[src/rtl/mc_ctrl_pkg.sv]
// Shared definitions for the multi-cycle MIPS control sequencer:
// state encoding, supported opcodes and datapath select encodings.
// Optional feature macro: MULTICYCLE_JUMP_EN (adds the JUMP state and j opcode).
package mc_ctrl_pkg;

    typedef enum logic [3:0] {
        S_FETCH  = 4'd0,
        S_DECODE = 4'd1,
        S_MEMADR = 4'd2,
        S_MEMRD  = 4'd3,
        S_MEMWB  = 4'd4,
        S_MEMWR  = 4'd5,
        S_EXEC   = 4'd6,
        S_ALUWB  = 4'd7,
        S_BRANCH = 4'd8
`ifdef MULTICYCLE_JUMP_EN
        ,
        S_JUMP   = 4'd9
`endif
    } state_e;

    localparam logic [5:0] OP_RTYPE = 6'b000000;
    localparam logic [5:0] OP_LW    = 6'b100011;
    localparam logic [5:0] OP_SW    = 6'b101011;
    localparam logic [5:0] OP_BEQ   = 6'b000100;
    localparam logic [5:0] OP_J     = 6'b000010;

    localparam logic [1:0] ALUOP_ADD   = 2'b00;
    localparam logic [1:0] ALUOP_SUB   = 2'b01;
    localparam logic [1:0] ALUOP_FUNCT = 2'b10;

    localparam logic [1:0] SRCB_REGB    = 2'b00;
    localparam logic [1:0] SRCB_FOUR    = 2'b01;
    localparam logic [1:0] SRCB_IMM     = 2'b10;
    localparam logic [1:0] SRCB_IMM_SH2 = 2'b11;

    localparam logic [1:0] PCSRC_ALU    = 2'b00;
    localparam logic [1:0] PCSRC_ALUOUT = 2'b01;
    localparam logic [1:0] PCSRC_JUMP   = 2'b10;

    // True when the opcode has an execute path in this build.
    function automatic logic is_legal_op(input logic [5:0] op);
        logic legal;
        case (op)
            OP_RTYPE, OP_LW, OP_SW, OP_BEQ: legal = 1'b1;
`ifdef MULTICYCLE_JUMP_EN
            OP_J:                           legal = 1'b1;
`endif
            default:                        legal = 1'b0;
        endcase
        return legal;
    endfunction

endpackage

[src/rtl/mc_output_decode.sv]
// Moore strobe decode: maps the sequencer state (plus mem_ready where the
// handshake completes a phase) to the datapath controls for this cycle.
// Optional feature macro: MULTICYCLE_JUMP_EN.
import mc_ctrl_pkg::*;

module mc_output_decode (
    input  state_e     state,
    input  logic       mem_ready,
    output logic       pc_write,
    output logic       ir_write,
    output logic       iord,
    output logic       mem_read,
    output logic       mem_write,
    output logic       memto_reg,
    output logic       reg_dst,
    output logic       reg_write,
    output logic       alu_src_a,
    output logic       branch,
    output logic [1:0] alu_src_b,
    output logic [1:0] alu_op,
    output logic [1:0] pc_src,
    output logic       done
);

    // Per-state strobe table; everything not named for a state stays low.
    always_comb begin
        pc_write  = 1'b0;
        ir_write  = 1'b0;
        iord      = 1'b0;
        mem_read  = 1'b0;
        mem_write = 1'b0;
        memto_reg = 1'b0;
        reg_dst   = 1'b0;
        reg_write = 1'b0;
        alu_src_a = 1'b0;
        branch    = 1'b0;
        alu_src_b = SRCB_REGB;
        alu_op    = ALUOP_ADD;
        pc_src    = PCSRC_ALU;
        done      = 1'b0;
        case (state)
            S_FETCH: begin
                mem_read  = 1'b1;
                alu_src_b = SRCB_FOUR;
                ir_write  = mem_ready;
                pc_write  = mem_ready;
            end
            S_DECODE: begin
                alu_src_b = SRCB_IMM_SH2;
            end
            S_MEMADR: begin
                alu_src_a = 1'b1;
                alu_src_b = SRCB_IMM;
            end
            S_MEMRD: begin
                iord     = 1'b1;
                mem_read = 1'b1;
            end
            S_MEMWB: begin
                memto_reg = 1'b1;
                reg_write = 1'b1;
                done      = 1'b1;
            end
            S_MEMWR: begin
                iord      = 1'b1;
                mem_write = 1'b1;
                done      = mem_ready;
            end
            S_EXEC: begin
                alu_src_a = 1'b1;
                alu_op    = ALUOP_FUNCT;
            end
            S_ALUWB: begin
                reg_dst   = 1'b1;
                reg_write = 1'b1;
                done      = 1'b1;
            end
            S_BRANCH: begin
                alu_src_a = 1'b1;
                alu_op    = ALUOP_SUB;
                pc_src    = PCSRC_ALUOUT;
                branch    = 1'b1;
                done      = 1'b1;
            end
`ifdef MULTICYCLE_JUMP_EN
            S_JUMP: begin
                pc_src   = PCSRC_JUMP;
                pc_write = 1'b1;
                done     = 1'b1;
            end
`endif
            default: begin
                done = 1'b0;
            end
        endcase
    end

endmodule

[src/rtl/multicycle_control.sv]
// Multi-cycle MIPS control sequencer top: state register, latched opcode,
// next-state logic and retired-instruction counter. Strobes come from
// mc_output_decode and are held low while reset is asserted.
// Optional feature macro: MULTICYCLE_JUMP_EN (j opcode gets its own JUMP state).
import mc_ctrl_pkg::*;

module multicycle_control (
    input  logic        clk,
    input  logic        rst,
    input  logic [5:0]  opcode,
    input  logic        mem_ready,
    output logic        PCWrite,
    output logic        IRWrite,
    output logic        IorD,
    output logic        MemRead,
    output logic        MemWrite,
    output logic        MemtoReg,
    output logic        RegDst,
    output logic        RegWrite,
    output logic        ALUSrcA,
    output logic        Branch,
    output logic [1:0]  ALUSrcB,
    output logic [1:0]  ALUOp,
    output logic [1:0]  PCSrc,
    output logic        instr_done,
    output logic        illegal_op,
    output logic [31:0] instr_count
);

    state_e      state_r;
    state_e      state_nxt_s;
    logic [5:0]  op_q_r;
    logic [31:0] instr_count_r;

    logic        dec_pcwrite_s;
    logic        dec_irwrite_s;
    logic        dec_iord_s;
    logic        dec_memread_s;
    logic        dec_memwrite_s;
    logic        dec_memtoreg_s;
    logic        dec_regdst_s;
    logic        dec_regwrite_s;
    logic        dec_alusrca_s;
    logic        dec_branch_s;
    logic [1:0]  dec_alusrcb_s;
    logic [1:0]  dec_aluop_s;
    logic [1:0]  dec_pcsrc_s;
    logic        dec_done_s;
    logic        illegal_s;
    logic        done_s;

    mc_output_decode u_decode (
        .state     (state_r),
        .mem_ready (mem_ready),
        .pc_write  (dec_pcwrite_s),
        .ir_write  (dec_irwrite_s),
        .iord      (dec_iord_s),
        .mem_read  (dec_memread_s),
        .mem_write (dec_memwrite_s),
        .memto_reg (dec_memtoreg_s),
        .reg_dst   (dec_regdst_s),
        .reg_write (dec_regwrite_s),
        .alu_src_a (dec_alusrca_s),
        .branch    (dec_branch_s),
        .alu_src_b (dec_alusrcb_s),
        .alu_op    (dec_aluop_s),
        .pc_src    (dec_pcsrc_s),
        .done      (dec_done_s)
    );

    // An unsupported opcode is only judged in DECODE; it retires as a NOP.
    assign illegal_s = (state_r == S_DECODE) && !is_legal_op(opcode);
    assign done_s    = dec_done_s | illegal_s;

    // Next-state selection; after DECODE only the latched opcode steers the path.
    always_comb begin
        state_nxt_s = state_r;
        case (state_r)
            S_FETCH: begin
                if (mem_ready) begin
                    state_nxt_s = S_DECODE;
                end else begin
                    state_nxt_s = S_FETCH;
                end
            end
            S_DECODE: begin
                case (opcode)
                    OP_LW, OP_SW: state_nxt_s = S_MEMADR;
                    OP_RTYPE:     state_nxt_s = S_EXEC;
                    OP_BEQ:       state_nxt_s = S_BRANCH;
`ifdef MULTICYCLE_JUMP_EN
                    OP_J:         state_nxt_s = S_JUMP;
`endif
                    default:      state_nxt_s = S_FETCH;
                endcase
            end
            S_MEMADR: begin
                if (op_q_r == OP_LW) begin
                    state_nxt_s = S_MEMRD;
                end else if (op_q_r == OP_SW) begin
                    state_nxt_s = S_MEMWR;
                end else begin
                    state_nxt_s = S_FETCH;
                end
            end
            S_MEMRD: begin
                if (mem_ready) begin
                    state_nxt_s = S_MEMWB;
                end else begin
                    state_nxt_s = S_MEMRD;
                end
            end
            S_MEMWR: begin
                if (mem_ready) begin
                    state_nxt_s = S_FETCH;
                end else begin
                    state_nxt_s = S_MEMWR;
                end
            end
            S_EXEC:   state_nxt_s = S_ALUWB;
            S_MEMWB:  state_nxt_s = S_FETCH;
            S_ALUWB:  state_nxt_s = S_FETCH;
            S_BRANCH: state_nxt_s = S_FETCH;
            default:  state_nxt_s = S_FETCH;
        endcase
    end

    // State register, opcode latch and retire counter (wraps naturally at 2^32).
    always_ff @(posedge clk) begin
        if (rst) begin
            state_r       <= S_FETCH;
            op_q_r        <= 6'd0;
            instr_count_r <= 32'd0;
        end else begin
            state_r <= state_nxt_s;
            if (state_r == S_DECODE) begin
                op_q_r <= opcode;
            end
            if (done_s) begin
                instr_count_r <= instr_count_r + 32'd1;
            end
        end
    end

    // Output stage: all strobes held low during reset so an aborted access cannot fire.
    always_comb begin
        PCWrite    = 1'b0;
        IRWrite    = 1'b0;
        IorD       = 1'b0;
        MemRead    = 1'b0;
        MemWrite   = 1'b0;
        MemtoReg   = 1'b0;
        RegDst     = 1'b0;
        RegWrite   = 1'b0;
        ALUSrcA    = 1'b0;
        Branch     = 1'b0;
        ALUSrcB    = 2'b00;
        ALUOp      = 2'b00;
        PCSrc      = 2'b00;
        instr_done = 1'b0;
        illegal_op = 1'b0;
        if (rst) begin
            instr_done = 1'b0;
        end else begin
            PCWrite    = dec_pcwrite_s;
            IRWrite    = dec_irwrite_s;
            IorD       = dec_iord_s;
            MemRead    = dec_memread_s;
            MemWrite   = dec_memwrite_s;
            MemtoReg   = dec_memtoreg_s;
            RegDst     = dec_regdst_s;
            RegWrite   = dec_regwrite_s;
            ALUSrcA    = dec_alusrca_s;
            Branch     = dec_branch_s;
            ALUSrcB    = dec_alusrcb_s;
            ALUOp      = dec_aluop_s;
            PCSrc      = dec_pcsrc_s;
            instr_done = done_s;
            illegal_op = illegal_s;
        end
    end

    assign instr_count = instr_count_r;

endmodule

[config.mk]
export PLATFORM = ihp-sg13g2
export DESIGN_NAME = multicycle_control
export DESIGN_NICKNAME = d
export VERILOG_FILES = /design/src/rtl/mc_ctrl_pkg.sv /design/src/rtl/mc_output_decode.sv /design/src/rtl/multicycle_control.sv
export SDC_FILE = /design/constraint.sdc
export NUM_CORES = 1
export LEC_CHECK = 0
export BUFFER_PORTS_ARGS = -buffer_cell sg13g2_buf_2
export CORE_MARGIN = 24
export CORE_UTILIZATION = 55
export DETAILED_ROUTE_END_ITERATION = 8
export PLACE_DENSITY = 0.84
export SYNTH_ARGS = -nofsm -noshare
export SYNTH_HDL_FRONTEND = slang
export SYNTH_SLANG_ARGS = --single-unit
[constraint.sdc]
create_clock -name clk -period 2.05 [get_ports clk]
set_clock_uncertainty 0.05 [all_clocks]
set_input_delay 0.205 -clock clk [delete_from_list [all_inputs] [get_ports clk]]
set_output_delay 0.205 -clock clk [all_outputs]
set_load 0.03 [all_outputs]
; ---- After elaboration in Yosys (flattened, before gate mapping)
; Cells that the tools add are included.
[totals]
register_bits = 42
input_bits = 9
out_inout_bits = 50
word_cells = 64
[classes]
addsub = 1
eq_ne = 13
n_mux = 35
bitwise_logic = 1
reduce_logical = 11
[ops]
columns = operator, count
row1 = adder 32 x 1 -> 32 bit (second input constant), 1
row2 = == test 6 bit (second input constant), 4
row3 = one-hot mux 4 bit (6 select lines), 1
row4 = 2-to-1 mux 1 bit, 23
row5 = == test 4 x 3 -> 1 bit (second input constant), 4
row6 = 2-to-1 mux 3 bit, 4
row7 = one-hot mux 4 bit (3 select lines), 1
row8 = == test 4 x 2 -> 1 bit (second input constant), 2
row9 = OR reduction 2 bit, 4
row10 = == test 6 x 3 -> 1 bit (second input constant), 1
row11 = logical NOT 6 bit, 1
row12 = 2-to-1 mux 2 bit, 3
row13 = one-hot mux 2 bit (3 select lines), 1
row14 = OR reduction 3 bit, 2
row15 = == test 4 x 1 -> 1 bit (second input constant), 1
row16 = == test 4 bit (second input constant), 1
row17 = logical NOT 4 bit, 1
row18 = one-hot mux 2 bit (2 select lines), 1
row19 = OR reduction 4 bit, 1
row20 = one-hot mux 1 bit (2 select lines), 1
row21 = logical AND 1 bit, 1
row22 = logical NOT 1 bit, 1
row23 = OR 1 bit, 1

; ---- Depth between registers and ports, before layout
; Gate-level depths: netlist of run 1.
[logic_depth]
depth_word = 7
mapped_depth = 9
depth_no_buf = 5

; ---- Cells and area by module
; Synthesis of run 1 repeated with hierarchy kept, for this count alone.
[hier_totals]
cells_unflattened = 315
area_unflattened_um2 = 4688.3
[by_module_without_submodules]
columns = module, instances, cells_each, area_per_inst_um2, seq_area_each_um2
row1 = multicycle_control, 1, 280, 4334.5, 2057.5
row2 = mc_output_decode, 1, 35, 353.8, 0.0

; ---- Worst setup path after synthesis of run 1
; Ideal clock, no wire load.
[synth_path]
path_type = register -> register
startpoint = register instr_count_r[1] (netlist: instr_count[1])
endpoint = register instr_count_r[19] (netlist: instr_count[19])
setup_ps = 122
t_arrival_ps = 1408
required_ps = 1878
slack_ps = 470
path_stages_with_launch = 7
path_buffers = 1
period_less_slack_ps = 1580
cell_sequence = dfrbpq_1 nand4_1 nor4_2 buf_8 nand3_1 a21oi_2 mux2_1
[synth_via]
elab_chain_len = 1
[synth_rtl]
columns = element, line
row1 = "start, declared", multicycle_control.sv:33  ; logic [31:0] instr_count_r;
row2 = "start signal, assigned", multicycle_control.sv:140  ; instr_count_r <= instr_count_r + 32'd1;
row3 = adder 32 x 1 -> 32 bit, multicycle_control.sv:140
; Every way passes these cells.
; A chain may end at the register's enable or synchronous reset.

; ---- Worst setup path after layout of run 1
[layout_path]
startpoint = register instr_count_r[1] (netlist: instr_count[1])
endpoint = register instr_count_r[24] (netlist: instr_count[24])
; Same word-level chain as after synthesis.

==> results.json, run 1 <==
{
  "endpoint_kind": "flip-flop",
  "clk_path_buf_depth": 2,
  "grt_pass1_vias": 2514,
  "worst_pin_slew_ns": 0.3779,
  "routed_wl_microns": 9659,
  "max_cap_violations": 0,
  "insertedDiodeCount": 0,
  "yosysSeqAreaShare_pct": 41.63,
  "drt_iter0_markers": 176,
  "die_area_sq_mm": 0.02039,
  "antenna_found_initial": 0,
  "max-vdd-ir-drop_mv": 2.812,
  "clk_pin_slew_ns": 0.05,
  "root_buffer": "buf_4",
  "synth_area_sq_mm": 0.004942,
  "relSlewSlack_pct": 84.93,
  "htree_levels": 3,
  "syn_inst": 339,
  "post-route-drc-count": 0,
  "max_stage_delay_ns": 0.35,
  "p_per_area_mw_per_mm2": 266.2,
  "drive_gt1_share_pct": 15.89,
  "die_h_microns": 142.8,
  "ioPinCount": 59,
  "utilization_pct": 68.74,
  "worstPathRequired_ns": 2.11,
  "cp_cell_sequence": "nand4_1, nor4_2, buf_1, nand4_1, a21oi_1, mux2_1",
  "vias_per_cell": 5.519,
  "period_needed_ns": 1.705,
  "overflow": 0,
  "final_max_slew_viol_count": 0,
  "taps": 0,
  "drtPass1Iterations": 4,
  "status": "completed",
  "gp_congestion": 0.5257,
  "tns_ns": 0,
  "ctsHoldBuffers": 0,
  "crit_type": "flip-flop to flip-flop",
  "cts_buffers": 9,
  "ys_types": 31,
  "cts_setup_buffers": 0,
  "setup-violations-final": 0,
  "grt_pass1_wl_microns": 15440,
  "crit_slowest_cell": "nor4_2",
  "portBuffers": 57,
  "rsz0062_at_grt": "false",
  "syn2layout_area_growth_pct": 19.31,
  "crit_top_cell": "nand4_1",
  "dr_total_vias": 2500,
  "cp_data_arrival_time_ns": 1.77,
  "initial_core_util_pct": 57.61,
  "synth_seq_cells": 42,
  "cts_sinks": 42,
  "final_antenna_net_count": 0,
  "clk_latency_ns": 0.23,
  "wl_per_cell_microns": 21.32,
  "hold_violations": 0,
  "cts_tree": "done",
  "leakagePower_nw": 187.1,
  "hp-class": "primary input to flip-flop",
  "final_nets": 458,
  "ys.warnings.count": 1,
  "core_area_sq_mm": 0.008578,
  "grt_max_degree": 9,
  "drv_fanout": 0,
  "critPathLaunchType": "flip-flop",
  "postSynthAreaPerCell_sq_um": 14.58,
  "max_freq_ghz": 0.5866,
  "track_usage_pct": 6.649,
  "row_count": 24,
  "hpwl_microns": 7737,
  "cts_resized": 0,
  "period_share_pct": 83.16,
  "cp_max_fo": 8,
  "die_x_microns": 142.8
}
[cells in the mapped netlist (all sizes together)]
master | count | area [sq um]
a21o | 2 | 25.40
a21oi | 44 | 420.9
a221oi | 1 | 14.52
a22oi | 1 | 10.85
and2 | 11 | 99.79
and3 | 2 | 25.40
and4 | 2 | 29.03
buf | 27 | 226.8
dfrbpq | 42 | 2058
inv | 12 | 65.32
mux2 | 30 | 544.3
nand2 | 23 | 166.9
nand2b | 5 | 45.36
nand3 | 17 | 154.2
nand3b | 2 | 25.40
nand4 | 15 | 163.3
nor2 | 50 | 362.9
nor2b | 32 | 290.3
nor3 | 7 | 63.50
nor4 | 3 | 43.55
o21ai | 5 | 45.36
or2 | 2 | 18.14
or3 | 1 | 14.52
tiehi | 1 | 7.258
tielo | 1 | 7.258
xor2 | 1 | 14.52
[registers in the layout (all words and copies together), names as in the netlist]
signal and cells:
instr_count 32, op_q_r 6, state_r 4
[routing by layer]
metal | global-route usage [%] | vias up | routed length (microns)
Metal1 | - | 1365 | -
Metal2 | 18.80 | 1083 | 5772
Metal3 | 8.983 | 52 | 3664
Metal4 | 0 | 0 | 223
Metal5 | 0 | - | 0
[per-stage QoR]
step                      total power [mW]  setup WS, ns  cell area (sq um)  hold slack, ns  std cells
after floorplan                      1.194        0.4701               5240          0.2277        380
after global placement               1.218        0.3971               5734          0.2387        438
after detailed placement             1.222        0.3513               5734          0.2461        438
after CTS                            1.574        0.3564               5897          0.1035        453
after global routing                 1.620        0.1498               5897         0.09202        453
final                                1.570        0.3453               5897          0.1062        453
[report_power, final]
group,switching (mW),internal [mW]
Sequential,0.00479,1.12
Combinational,0.0619,0.0268
Clock,0.190,0.170
Total,0.257,1.31
[worst paths after layout]
kind                  start              end  slack (ns)  cells past startpoint
max reg2reg  instr_count[1]  instr_count[24]        0.35                      6
min reg2reg       op_q_r[0]        op_q_r[0]        0.26                      2
min               opcode[2]       state_r[3]        0.11                      3
max          instr_count[1]  instr_count[24]        0.35                      6
[layout by cell type, fill, tap and decap left out, drive strengths merged]
| master | synthesis | routed |
|---|---|---|
| xor2 | 1 | 1 |
| nand4 | 15 | 15 |
| tielo | 1 | 1 |
| nor2b | 32 | 32 |
| or3 | 1 | 1 |
| a221oi | 1 | 1 |
| dfrbpq | 42 | 42 |
| nand3 | 17 | 17 |
| nor4 | 3 | 3 |
| a22oi | 1 | 1 |
| nor3 | 7 | 7 |
| buf | 27 | 94 |
| a21o | 2 | 2 |
| nand3b | 2 | 2 |
| nor2 | 50 | 50 |
| a21oi | 44 | 44 |
| inv | 12 | 18 |
| nand2 | 23 | 23 |
| and4 | 2 | 2 |
| and3 | 2 | 2 |
| or2 | 2 | 2 |
| o21ai | 5 | 5 |
| nand2b | 5 | 5 |
| and2 | 11 | 11 |
| tiehi | 1 | 42 |
| mux2 | 30 | 30 |
[cell families after synthesis]
group	after synthesis	share of synthesized area (%)
xor gates and xnor gates	1	0.2937
AOI/OAI and AO/OA	53	10.46
and+or+nand+nor	172	30.40
buffers and inverters	39	5.910
muxes	30	11.01
DFF	42	41.63
other	2	0.2937
[layout make-up]
class,count,area (sq um)
Timing Repair Buffer,85,720.3
Clock inverter,6,32.66
Clock buffer,9,130.6
Fill cell,450,2682
Multi-Input combinational cell,256,2578
Tie cell,43,312.1
Inverter,12,65.32
Sequential cell,42,2058
[worst max-delay path: cells and delay by family (launching register included)]
family,cells,cell delay (ns)
buffers and inverters,1,0.23
DFF,1,0.26
and+or+nand+nor,3,0.77
AOI/OAI and AO/OA,1,0.11
muxes,1,0.17
Power figures use the tool's default switching activity.
==> inputs of run 2 (changes only) <==
--- a/config.mk
+++ b/config.mk
@@ -5,11 +5,12 @@
 export SDC_FILE = /design/constraint.sdc
 export NUM_CORES = 1
 export LEC_CHECK = 0
+export ABC_AREA = 1
 export BUFFER_PORTS_ARGS = -buffer_cell sg13g2_buf_2
 export CORE_MARGIN = 24
 export CORE_UTILIZATION = 55
 export DETAILED_ROUTE_END_ITERATION = 8
-export PLACE_DENSITY = 0.84
+export PLACE_DENSITY = 0.86
 export SYNTH_ARGS = -nofsm -noshare
 export SYNTH_HDL_FRONTEND = slang
 export SYNTH_SLANG_ARGS = --single-unit
==> constraint.sdc (replaced) <==
create_clock -name clk -period 1.6 [get_ports clk]
set_clock_uncertainty 0.05 [all_clocks]
set_input_delay 0.16 -clock clk [delete_from_list [all_inputs] [get_ports clk]]
set_output_delay 0.16 -clock clk [all_outputs]
set_load 0.03 [all_outputs]
==> run 2 against run 1 <==
  * Synthesized cell count shrank 10%
  * Critical path type unchanged
  * Design area shrank 9.0%
  * Critical path depth grew 9
  * Hold slack lost 0.048 ns
  * Largest power group unchanged
  * Flip-flop and latch count is the same
  * First-iteration DRC count grew 23%
  * Via count shrank 11%
==> results.json, run 2 <==
{
  "status": "completed",
  "final_area_sq_mm": 0.005369,
  "utilization_pct": 73.50,
  "final_common_cell": "buf_2",
  "die_h_microns": 135.8,
  "setup-violations-final": 0,
  "final_antenna_net_count": 0,
  "vias_per_cell": 5.125,
  "hp-class": "primary input to flip-flop",
  "syn_inst": 305,
  "crit_type": "flip-flop to flip-flop",
  "cp_cell_sequence": "inv_2, nor2_2, inv_2, nor2_2, nand2_2, nor2_2, nor2_2, nor2_2, nand2_2, nor2_2, nand2_2, nor2_2, inv_1, nor3_1, nor3_2",
  "synth_area_sq_mm": 0.004244,
  "ys_top_cells_by_area": "dfrbpq_1, nor2_1, nand2_1",
  "portBuffers": 57,
  "worst_pin_slew_ns": 0.2308,
  "clk_path_buf_depth": 2,
  "ys.warnings.count": 1,
  "power_mw": 1.998,
  "dr_total_vias": 2214,
  "drv_fanout": 0,
  "drtPass1Iterations": 4,
  "antenna_found_initial": 0,
  "dp_slack_ns": -0.02484,
  "drive_gt1_share_pct": 24.07,
  "wl_per_cell_microns": 19.98,
  "core_area_sq_mm": 0.007305,
  "relSlewSlack_pct": 90.79,
  "leakagePower_nw": 139.3,
  "dpl-instance-area_sq_mm": 0.005095,
  "worstPathRequired_ns": 1.66,
  "largest_reg_flops": 32,
  "insertedDiodeCount": 0,
  "cts_buffers": 9,
  "max_freq_ghz": 0.6680,
  "yosysMostFrequentCell": "nor2_1",
  "htree_levels": 3,
  "tns_ns": 0,
  "period_share_pct": 93.57,
  "holdWs_ns": 0.05864,
  "r2r_start": "state_r[0]",
  "cp_max_fo": 4,
  "clk_latency_ns": 0.22,
  "crit_top_cell": "nor2_2",
  "die_area_sq_mm": 0.01845,
  "grt_max_degree": 9,
  "ioPinCount": 59,
  "cts_sinks": 42,
  "min_to": "op_q_r[1]",
  "synthMuxAreaShare_pct": 0,
  "synth_top_cell_by_area": "dfrbpq_1",
  "hpwl_microns": 7067,
  "layout.cells.non_filler": 432,
  "initial_core_util_pct": 58.10,
  "worst_slack_ns": 0.1029,
  "max-vdd-ir-drop_mv": 4.157,
  "max_cap_violations": 0,
  "nFillCells": 377,
  "drt_iter0_markers": 216,
  "final_nets": 437,
  "grt_pass1_wl_microns": 12930,
  "ys_types": 28,
  "die_x_microns": 135.8,
  "hold_depth": 3,
  "row_count": 22,
  "syn2layout_area_growth_pct": 26.51,
  "postSynthAreaPerCell_sq_um": 13.91,
  "cp_data_arrival_time_ns": 1.55,
  "final_max_slew_viol_count": 0,
  "synth_comb_area_leader": "simple AND/OR/NAND/NOR gates",
  "track_usage_pct": 6.377,
  "routed_wl_microns": 8632,
  "post-route-drc-count": 0,
  "reg2reg_setup_slack_ns": 0.10,
  "path_buf_inv": 3,
  "grt_pass1_vias": 2077,
  "place_inst": 408,
  "ctsHoldBuffers": 0,
  "critPathLaunchType": "flip-flop",
  "taps": 0,
  "clk_pin_slew_ns": 0.04,
  "synth-compound-area-share_pct": 8.166,
  "endpoint_kind": "flip-flop",
  "p_per_area_mw_per_mm2": 372.2,
  "ys.flop_type": "dfrbpq_1",
  "r2r-end": "instr_count[18]",
  "synth_simple_gate_area_share_pct": 33.13,
  "synth_top_area_share_pct": 48.48,
  "layout_common_cells": "buf_2, inv_1, nor2_1",
  "hold_violations": 0,
  "min_from": "opcode[1]",
  "overflow": 0,
  "yosysSeqAreaShare_pct": 48.48,
  "gp_congestion": 0.5191,
  "ff2ff_path_depth": 15,
  "period_needed_ns": 1.497,
  "synth-xor-area-share_pct": 2.052,
  "yosys-top-cells-count": "nor2_1, nand2_1, dfrbpq_1",
  "crit_slowest_cell": "dfrbpq_2",
  "root_buffer": "buf_4",
  "synth_seq_cells": 42,
  "cpLargestDelayFamily": "simple AND/OR/NAND/NOR gates",
  "max_stage_delay_ns": 0.20,
  "cts_tree": "done"
}
-- run 2: final cells by class --
cell class / instances / area (sq um) / area share [%]
Timing Repair Buffer: 81 / 694.9 / 12.94
Clock buffer: 9 / 130.6 / 2.433
Sequential cell: 42 / 2063 / 38.43
Inverter: 46 / 259.5 / 4.833
Tie cell: 43 / 312.1 / 5.813
Clock inverter: 6 / 32.66 / 0.6083
Multi-Input combinational cell: 205 / 1876 / 34.94
-- run 2: power breakdown --
group          internal (mW)  total [mW]  switching [mW]
sequential              1.44        1.44         0.00609
clock                  0.218       0.453           0.235
combinational         0.0296       0.104          0.0743
total                   1.68        2.00           0.316
-- run 2: timing repair --
action	4_1_cts	5_1_grt
endpoints found under the setup margin	1	13
setup buffers	1	8
gates resized for setup	0	13
pin swaps	0	6
-- run 2: metal layers --
| metal | routed length, microns | track usage, % | share of wire, % |
|---|---|---|---|
| Metal2 | 4753 | 17.23 | 55 |
| Metal3 | 3417 | 9.237 | 40 |
| Metal4 | 461 | 0 | 5.3 |
| Metal5 | 0 | 0 | 0 |
-- run 2: worst register-to-register path, stage delays in order, from the launching register on --
cell and delay [ns]:
dfrbpq_2 0.20, inv_2 0.05, nor2_2 0.07, inv_2 0.05, nor2_2 0.07, nand2_2 0.07
nor2_2 0.06, nor2_2 0.06, nor2_2 0.08, nand2_2 0.09, nor2_2 0.10, nand2_2 0.09
nor2_2 0.07, inv_1 0.06, nor3_1 0.13, nor3_2 0.07
-- run 2: worst max path at each step --
stage | from | to | slack [ns] | depth (start not counted)
after floorplan | instr_count[19] | instr_count[31] | 0.13 | 11
after global placement | instr_count[0] | instr_count[24] | 0.09 | 10
after detailed placement | instr_count[0] | instr_count[24] | -0.02 | 10
after CTS | instr_count[18] | instr_count[31] | 0.04 | 11
after global routing | state_r[0] | instr_count[31] | -0.006 | 13
final | state_r[0] | instr_count[18] | 0.10 | 15
-- run 2: cells by family after synthesis --
| kind of cell | count (synthesis) |
|---|---|
| compound gates | 36 |
| xor+xnor | 6 |
| buf+inv | 56 |
| flops | 42 |
| other cells | 2 |
| simple gates | 163 |
